File: config.mk
export PLATFORM = asap7
export DESIGN_NAME = dct_1d_param
export DESIGN_NICKNAME = d
export VERILOG_FILES = /design/src/rtl/dct_1d_param.sv
export SDC_FILE = /design/constraint.sdc
export NUM_CORES = 2
export LEC_CHECK = 0
export BUFFER_PORTS_ARGS = -buffer_cell BUFx2_ASAP7_75t_R
export CAP_MARGIN = 25
export CELL_PAD_IN_SITES_DETAIL_PLACEMENT = 1
export CELL_PAD_IN_SITES_GLOBAL_PLACEMENT = 1
export CORE_UTILIZATION = 56
export CORNER = BC
export DETAILED_ROUTE_END_ITERATION = 12
export PLACE_DENSITY_LB_ADDON = 0.08
export SYNTH_ARGS = -nofsm -noshare
export SYNTH_HDL_FRONTEND = slang
export SYNTH_SLANG_ARGS = --single-unit
export TNS_END_PERCENT = 20
File: constraint.sdc
# times in ps, capacitances in fF
create_clock -name clk -period 1170 [get_ports clk]
set_clock_uncertainty 20 [all_clocks]
set_input_delay 175.5 -clock clk [delete_from_list [all_inputs] [get_ports clk]]
set_output_delay 175.5 -clock clk [all_outputs]
set_load 0.5 [all_outputs]
File: src/rtl/dct_1d_param.sv
// 8-point 1-D DCT / IDCT over a row-major sample stream: buffer a row, copy it to a
// hold register, then emit one rounded, saturated coefficient per cycle.

module dct_lane #(
  parameter int IN_W = 8,
  parameter int FRAC = 12,
  parameter int LANE = 0,
  parameter int CW   = FRAC + 1
) (
  input  logic                     clk,
  input  logic signed [IN_W-1:0]   a,
  input  logic [2:0]               k,
  input  logic                     inv,
  output logic signed [IN_W+CW-1:0] prod
);

  localparam real PI = 3.14159265358979323846;

  // cos(m*pi/16) by a Taylor series on the angle folded into [0, pi]
  function automatic real cos_pi16(input int m);
    real x, term, s;
    int  r;
    r = m % 32;
    if (r > 16) r = 32 - r;
    x    = real'(r) * PI / 16.0;
    term = 1.0;
    s    = 1.0;
    for (int i = 1; i <= 30; i++) begin
      term = -term * x * x / real'((2*i - 1) * (2*i));
      s    = s + term;
    end
    return s;
  endfunction

  // Q[kk][nn], rounded half away from zero
  function automatic int qcoef(input int kk, input int nn);
    real v, sc;
    sc = 1.0;
    for (int i = 0; i < FRAC; i++) sc = sc * 2.0;
    v = cos_pi16((2*nn + 1) * kk) * sc / 2.0;
    if (kk == 0) v = v * 0.70710678118654752440;
    return (v >= 0.0) ? $rtoi(v + 0.5) : -$rtoi(0.5 - v);
  endfunction

  // Column of coefficients this lane needs, indexed by output k
  function automatic logic [7:0][CW-1:0] coef_col(input bit tr);
    logic [7:0][CW-1:0] col;
    for (int j = 0; j < 8; j++)
      col[j] = CW'(tr ? qcoef(LANE, j) : qcoef(j, LANE));
    return col;
  endfunction

  localparam logic [7:0][CW-1:0] COLF = coef_col(1'b0);
  localparam logic [7:0][CW-1:0] COLI = coef_col(1'b1);

  logic signed [CW-1:0] coef;

  assign coef = inv ? $signed(COLI[k]) : $signed(COLF[k]);

  always_ff @(posedge clk)
    prod <= a * coef;

endmodule

module dct_1d_param #(
  parameter int IN_W  = 8,
  parameter int OUT_W = 12,
  parameter int FRAC  = 12
) (
  input  logic                    clk,
  input  logic                    rst,
  input  logic                    ena_in,
  input  logic signed [IN_W-1:0]  a_in,
  input  logic                    inv_in,
  output logic signed [OUT_W-1:0] S_out,
  output logic                    ena_out,
  output logic [2:0]              idx_out,
  output logic                    sat_out
);

  localparam int NUM_LANES = 8;
  localparam int CW        = FRAC + 1;
  localparam int PW        = IN_W + CW;
  localparam int ACC_W     = IN_W + FRAC + 5;

  localparam logic signed [ACC_W-1:0] HALF = ACC_W'(1) << (FRAC - 1);
  localparam logic signed [ACC_W-1:0] SMAX = (ACC_W'(1) << (OUT_W - 1)) - ACC_W'(1);
  localparam logic signed [ACC_W-1:0] SMIN = ~SMAX;

  typedef enum logic {IDLE, RUN} state_t;

  logic [2:0]                            cnt;
  logic [NUM_LANES-2:0][IN_W-1:0]        sbuf;
  logic                                  row_inv;
  logic [NUM_LANES-1:0][IN_W-1:0]        hold;
  logic                                  hold_inv;
  logic                                  ld;
  state_t                                st, st_n;
  logic [2:0]                            k_q, k_n;
  logic [NUM_LANES-1:0][PW-1:0]          prod;
  logic [1:0]                            vld_pipe;
  logic [2:0]                            idx_p;
  logic signed [ACC_W-1:0]               acc, biased, rnd;
  logic signed [OUT_W-1:0]               s_n;
  logic                                  sat_n;

  assign ld = ena_in && (cnt == 3'd7);

  // Row capture: sample 7 goes straight to the hold register with the buffered 0..6
  always_ff @(posedge clk) begin
    if (ena_in) begin
      for (int i = 0; i < NUM_LANES - 1; i++)
        if (cnt == 3'(i)) sbuf[i] <= a_in;
      if (cnt == 3'd0) row_inv <= inv_in;
    end
    if (ld) begin
      hold     <= {a_in, sbuf};
      hold_inv <= row_inv;
    end
  end

  always_ff @(posedge clk or posedge rst) begin
    if (rst) begin
      cnt      <= '0;
      st       <= IDLE;
      k_q      <= '0;
      vld_pipe <= '0;
      idx_p    <= '0;
    end else begin
      if (ena_in) cnt <= cnt + 3'd1;
      st       <= st_n;
      k_q      <= k_n;
      vld_pipe <= {vld_pipe[0], st == RUN};
      idx_p    <= k_q;
    end
  end

  // A new hold load always restarts the burst at k=0
  always_comb begin
    st_n = st;
    k_n  = k_q;
    if (ld) begin
      st_n = RUN;
      k_n  = '0;
    end else if (st == RUN) begin
      k_n = k_q + 3'd1;
      if (k_q == 3'd7) st_n = IDLE;
    end
  end

  for (genvar n = 0; n < NUM_LANES; n++) begin : g_lane
    dct_lane #(.IN_W(IN_W), .FRAC(FRAC), .LANE(n), .CW(CW)) u_lane (
      .clk  (clk),
      .a    (hold[n]),
      .k    (k_q),
      .inv  (hold_inv),
      .prod (prod[n])
    );
  end

  always_comb begin
    acc = '0;
    for (int n = 0; n < NUM_LANES; n++)
      acc = acc + ACC_W'($signed(prod[n]));
    biased = acc + HALF;
    rnd    = biased >>> FRAC;
    sat_n  = 1'b0;
    s_n    = rnd[OUT_W-1:0];
    if (rnd > SMAX) begin
      s_n   = SMAX[OUT_W-1:0];
      sat_n = 1'b1;
    end else if (rnd < SMIN) begin
      s_n   = SMIN[OUT_W-1:0];
      sat_n = 1'b1;
    end
  end

  // Outputs are forced to zero whenever no valid result is presented
  always_ff @(posedge clk or posedge rst) begin
    if (rst) begin
      S_out   <= '0;
      idx_out <= '0;
      sat_out <= 1'b0;
    end else if (vld_pipe[0]) begin
      S_out   <= s_n;
      idx_out <= idx_p;
      sat_out <= sat_n;
    end else begin
      S_out   <= '0;
      idx_out <= '0;
      sat_out <= 1'b0;
    end
  end

  assign ena_out = vld_pipe[1];

endmodule
# Yosys cells after proc, flatten, opt, wreduce, memory -nomap -nowiden
# Memories as Yosys holds them, arrays and structs flattened.
# Index checks and enable logic that the tools add are counted.
[op_classes] addsub=10 div=0 order_cmp=3 n_shift=0 mux=36 reduce_logical=10 n_bitwise=0 mul=8 eq_ne=8
[op_table] op="$mux W13" count=24
[op_table] op="$mul A8 B13 Y21" count=8
[op_table] op="$add A25 B21 Y25" count=3
[op_table] op="$mux W12" count=3
[op_table] op="$add A24 B21 Y25" count=1
[op_table] op="$add A25 B13 Y25 const B" count=1
[op_table] op="$add A23 B21 Y24" count=1
[op_table] op="$add A22 B21 Y23" count=1
[op_table] op="$add A21 B21 Y22" count=1
[op_table] op="$eq A3 B3 Y1 const B" count=5
[op_table] op="$reduce_and A2 Y1" count=7
[op_table] op="$gt A13 B12 Y1 const B" count=1
[op_table] op="$lt A13 B12 Y1 const B" count=1
[op_table] op="$mux W3" count=3
[op_table] op="$add A3 B1 Y3 const B" count=2
[op_table] op="$eq A3 B2 Y1 const B" count=2
[op_table] op="$mux W1" count=6
[op_table] op="$lt A3 B4 Y1 const B" count=1
[op_table] op="$eq A3 B1 Y1 const B" count=1
[op_table] op="$logic_not A3 Y1" count=1
[op_table] op="$reduce_bool A2 Y1" count=1
[op_table] op="$logic_and A1 B1 Y1" count=1
[word_totals] latchBits=0 inputBits=12 ff_bits=318 elab_cells=124 romBits=1664 ram_bits=0 mem_count=16
[mem_list] memory="(no name shown)" depth=8 width=13 read_ports=1 rd_clocked_by_memory_dff=0 write_ports=0 line_no="58" rtl="assign coef = inv ? $signed(COLI[k]) : $signed(COLF[k]);"
[mem_list] memory="(no name shown)" depth=8 width=13 read_ports=1 rd_clocked_by_memory_dff=0 write_ports=0 line_no="58"
[mem_list] memory="(no name shown)" depth=8 width=13 read_ports=1 rd_clocked_by_memory_dff=0 write_ports=0 line_no="58"
[mem_list] memory="(no name shown)" depth=8 width=13 read_ports=1 rd_clocked_by_memory_dff=0 write_ports=0 line_no="58"
[mem_list] memory="(no name shown)" depth=8 width=13 read_ports=1 rd_clocked_by_memory_dff=0 write_ports=0 line_no="58"
[mem_list] memory="(no name shown)" depth=8 width=13 read_ports=1 rd_clocked_by_memory_dff=0 write_ports=0 line_no="58"
[mem_list] memory="+10 memories"

# Depth between registers and ports, before layout
[depth] word_depth=12 depth_mapped=32 ltp_nobuf=29

# Cells and area by module
# From an unflattened synthesis, not the netlist that was laid out.
[unflattened] hier_cells=5410 area_unflattened_um2=623.747
[modules_own_cells] mod="dct_1d_param" seq_area_each_um2=46.189 n_inst=1 cells_per_inst=1056 area_each_um2=135.652
[modules_own_cells] mod="dct_lane at g_lane[7].u_lane" seq_area_each_um2=5.540 n_inst=1 cells_per_inst=604 area_each_um2=65.916
[modules_own_cells] mod="dct_lane at g_lane[1].u_lane" seq_area_each_um2=5.540 n_inst=1 cells_per_inst=580 area_each_um2=65.450
[modules_own_cells] mod="dct_lane at g_lane[2].u_lane" seq_area_each_um2=5.540 n_inst=1 cells_per_inst=583 area_each_um2=64.633
[modules_own_cells] mod="dct_lane at g_lane[5].u_lane" seq_area_each_um2=5.540 n_inst=1 cells_per_inst=576 area_each_um2=64.094
[modules_own_cells] mod="dct_lane at g_lane[3].u_lane" seq_area_each_um2=5.540 n_inst=1 cells_per_inst=519 area_each_um2=59.107
[modules_own_cells] mod="dct_lane at g_lane[6].u_lane" seq_area_each_um2=5.540 n_inst=1 cells_per_inst=519 area_each_um2=58.874
[modules_own_cells] mod="dct_lane at g_lane[4].u_lane" seq_area_each_um2=5.540 n_inst=1 cells_per_inst=494 area_each_um2=56.702
[modules_own_cells] mod="dct_lane at g_lane[0].u_lane" seq_area_each_um2=5.540 n_inst=1 cells_per_inst=479 area_each_um2=53.319

# Worst setup path before layout
# No wires, ideal clock.
[synth_path] path_type="register to register" from="register k_q[2]" to="register g_lane[2].u_lane.prod[19]" path_buffers=8 arrival_time_ps=749.1 period_less_slack_ps=784.2 setup_time_ps=15.1 path_slack_ps=385.8 path_stages_with_launch=30 path_cell_list="DFFASRHQNx1 > BUFx6f > BUFx3 > BUFx3 > BUFx3 > BUFx3 > BUFx2 > BUFx2 > BUFx2 > OAI21x1 > AO32x1 > AO22x1 > XNOR2x2 > FAx1 > INVx1 > FAx1 > FAx1 > FAx1 > MAJx2 > MAJx2 > MAJx2 > MAJx2 > MAJx2 > MAJx2 > OA21x2 > OA21x2 > OA22x2 > MAJx2 > MAJx2 > XNOR2x2"
[synth_via] elab_chain_cells=4 word_cells_on_any_way=6
[synth_lines] item="start, declared" line_no="99" rtl="logic [2:0] k_q, k_n;"
[synth_lines] item="start signal, assigned" line_no="132" rtl="k_q <= k_n;"
[synth_lines] item="$mem_v2 Z8 W13"
[synth_lines] item="$mux W13 (not written as such)" line_no="58"
[synth_lines] item="$mux W13 (*)" line_no="58"
[synth_lines] item="$mul A8 B13 Y21 (*)" line_no="61" rtl="prod <= a * coef;"
[synth_lines] item="end signal, assigned" line_no="61"
[synth_lines] item="end, declared" line_no="14" rtl="output logic signed [IN_W+CW-1:0] prod"
# Mark *: on every way between the ends. The rest lies on a longest branch, timed or not. The select of a mux whose other input is x is not followed.
# A chain may end at the register's enable or synchronous reset.

# Final worst setup path
# Ends and elaborated chain as after synthesis.

==> metrics.md <==
| Metric | Value |
|---|---|
| Die area | `0.00114 mm2` |
| Final hold violation count | `0` |
| Most frequent CP cell | `MAJx2` |
| Via count | `37,000` |
| M3 GRT Util | `30.1%` |
| Slew HR | `31.6%` |
| Worst Setup SP | `k_q[2]` |
| Max Slew Vio Count | `0` |
| Placed wire-length estimate | `10,900 um` |
| M4 usage | `3.32%` |
| Reg2reg start | `k_q[2]` |
| Unrepaired setup endpoints after global routing | `no` |
| # setup viols final | `0` |
| Synth-to-layout area growth | `0.0854%` |
| Worst reg2reg endpoint | `g_lane[2].u_lane.prod[19]` |
| Post-synthesis sequential area ratio | `16.1%` |
| Tmin final | `919 ps` |
| Worst EP arrival | `962 ps` |
| Slowest CP cell | `DFFASRHQNx1` |
| Crit path buffers/inverters | `4` |
| Cells on worst reg2reg path | `24` |
| CTS max path bufs | `3` |
| Initial DRC Count | `889` |
| Nets | `5,077` |
| Synth top area share | `20.4%` |
| Synth Instances | `4,686` |
| Die Y | `33.7 um` |
| Vias in the first global route | `34,500` |
| Initial Util | `56.3%` |
| Wire per inst | `2.84 um` |
| Number of port buffers | `28` |
| Final period util | `78.6%` |
| CP Launch Type | `flip-flop` |
| Worst setup endpoint | `g_lane[2].u_lane.prod[19]` |
| Layout cell share with drive strength beyond 1 | `31.4%` |
| Congestion Overflow GR | `0` |
| Grt peak-use layer | `M2` |
| Number of buffers created by CTS | `21` |
| Crit. End Element | `flip-flop` |
| GR Layer Usage M2 | `35.3%` |
| WL final | `13,600 um` |
| Post-Syn Area per Cell | `0.120 um2` |
| Num Clock Sinks | `302` |
| Crit path required time | `1213 ps` |
| Max-Cap Viols | `0` |
| Post-CTS Setup Inserts | `0` |
| Crit path max fanout | `50` |
| First-pass GRT wire length | `20,500 um` |
| Pre-antenna DRT Iters | `4` |
| Leading area contributor after synthesis | `FAx1` |
| YS warnings | `1` |
| Worst path max stage delay | `106 ps` |
| Vias per inst | `7.68` |
| N_diodes | `0` |
| Commonest cells in the synthesized netlist | `883 x INVx1, 564 x FAx1, 551 x NOR2x1` |
| Post-CTS Hold Buffers | `0` |
| Top_reg_cell synth | `DFFHQNx1` |
| Setup TNS Final | `0 ps` |
| Filler cells | `7,203` |
| Fmax | `1.09 GHz` |
| H-tree Lvls | `1` |
| Asr flop ratio synth | `9.27%` |
| # IOs | `29` |
| Worst Tran Pin Value | `219 ps` |
| Antenna-violating nets left | `0` |
| Yosys reg bits | `302` |
| Run status | `finished, final reports clean` |
| Core Footprint | `1000 um2` |
| Crit-path cells | `INVx2, NAND2x1, AO21x1, AND2x2, NOR2x1, FAx1, INVx1, FAx1, INVx1, FAx1, INVx1, FAx1, MAJx2, MAJx2, MAJx2, MAJx2, MAJx2, MAJx2, OA21x2, OA21x2, OA22x2, MAJx2, MAJx2, XNOR2x2` |
| Worst path depth | `24` |
| Worst-Skew Late Latency | `76 ps` |
| DR DRC count | `0` |
| Syn Std Cell Area | `563 um2` |
| GPL Wtd Cong | `0.625` |
| Die X | `33.7 um` |
| Worst-path clk slew | `15 ps` |
| FF-to-FF setup slack | `251 ps` |
| Hold Path Class | `flip-flop to flip-flop` |
| Largest net degree at the start of global routing | `93` |
| CTS tree | `done` |
| FP Rows | `117` |
| Unique masters post-synth | `55` |
| Root buffer cell | `BUFx8` |
| Synth area leaders | `FAx1 20%, DFFHQNx1 14%, XNOR2x2 10%` |
| Critical setup path kind | `flip-flop to flip-flop` |
| CTS-repair resized insts | `0` |
| Delay-heaviest family, CP | `adder cells` |
| Count leader, synth | `INVx1` |
| GRT Total Usage | `14.4%` |
cell usage in the layout (no fill, tap or decap), types with 20 or more instances in the layout:
cell type      n
AND2x2       203
AND3x1        81
AO21x1       199
AOI21x1       61
BUFx2         28
DFFASRHQNx1   28
DFFHQNx1     273
FAx1         564
INVx1        883
MAJx2        220
NAND2x1      127
NOR2x1       550
OA211x2       20
OA21x2       137
OAI21x1       42
OAI22x1       23
OR2x2        189
OR3x1         95
OR4x1         50
TIEHIx1       28
XNOR2x2      350
XOR2x2       170
worst min-delay path by stage:
stage	end	start	depth (start not counted)
floorplan	idx_out[0]	idx_p[0]	1
global placement	idx_out[0]	idx_p[0]	1
detailed placement	idx_out[0]	idx_p[0]	1
CTS	hold[2]	sbuf[2]	1
global route	hold[2]	sbuf[2]	1
finish	hold[2]	sbuf[2]	1
flip-flops by register name (all words and copies together), names as in the netlist:
| name | flops |
|---|---|
| g_lane.u_lane.prod | 152 |
| hold | 64 |
| sbuf | 56 |
| S_out | 12 |
| cnt | 3 |
| idx_out | 3 |
| idx_p | 3 |
| k_q | 3 |
| vld_pipe | 2 |
| hold_inv | 1 |
| row_inv | 1 |
| sat_out | 1 |
| st | 1 |
worst register-to-register path, stage by stage (launching register included):
cell and delay (ps):
DFFASRHQNx1 106, INVx2 101, NAND2x1 100, AO21x1 34, AND2x2 27, NOR2x1 14
FAx1 40, INVx1 16, FAx1 31, INVx1 15, FAx1 31, INVx1 15
FAx1 84, MAJx2 41, MAJx2 23, MAJx2 22, MAJx2 23, MAJx2 21
MAJx2 25, OA21x2 19, OA21x2 16, OA22x2 21, MAJx2 21, MAJx2 20
XNOR2x2 21
stage by stage:
stage          utilization, %  setup WS (ps)  cell area (um2)  hold WS (ps)  std cells
2_1_floorplan               -            386              564          15.6       4713
5_1_grt                  56.4            227              564          13.6       4809
3_5_place_dp             55.5            274              554          17.0       4771
4_1_cts                  56.4            271              564          10.9       4809
3_3_place_gp             55.5            283              554          16.8       4771
6_report                 56.4            251              564          11.3       4809
cell type report:
type | count | area (um2) | area share, %
multi-input combinational | 3227 | 412 | 73.2
timing repair buffer | 35 | 2.83 | 0.502
tap | 293 | 8.54 | 1.52
clock buffer | 24 | 7.09 | 1.26
tie | 28 | 1.22 | 0.217
clock inverter | 14 | 2.17 | 0.385
sequential | 302 | 90.5 | 16.1
inverter | 886 | 38.9 | 6.90
cells by family (layout without fill, tap and decap cells):
| family | Yosys count | count (layout) | synth area share (%) |
|---|---|---|---|
| compound gates | 580 | 580 | 11.4 |
| flops | 302 | 302 | 16.1 |
| xor+xnor | 530 | 530 | 15.1 |
| simple gates | 1333 | 1333 | 21.1 |
| buf+inv | 1156 | 959 | 10.7 |
| other cells | 1 | 28 | 0.00777 |
| fa+ha+maj | 784 | 784 | 25.6 |
layer usage:
layer,wire length (um),share of wire (%)
M7,0,0
M6,6,0.044
M2,5080,37
M4,1500,11
M3,6850,50
M5,206,1.5
Power is not shown: default switching activity piles up to over one toggle a cycle in this logic, so the estimate is an artifact.
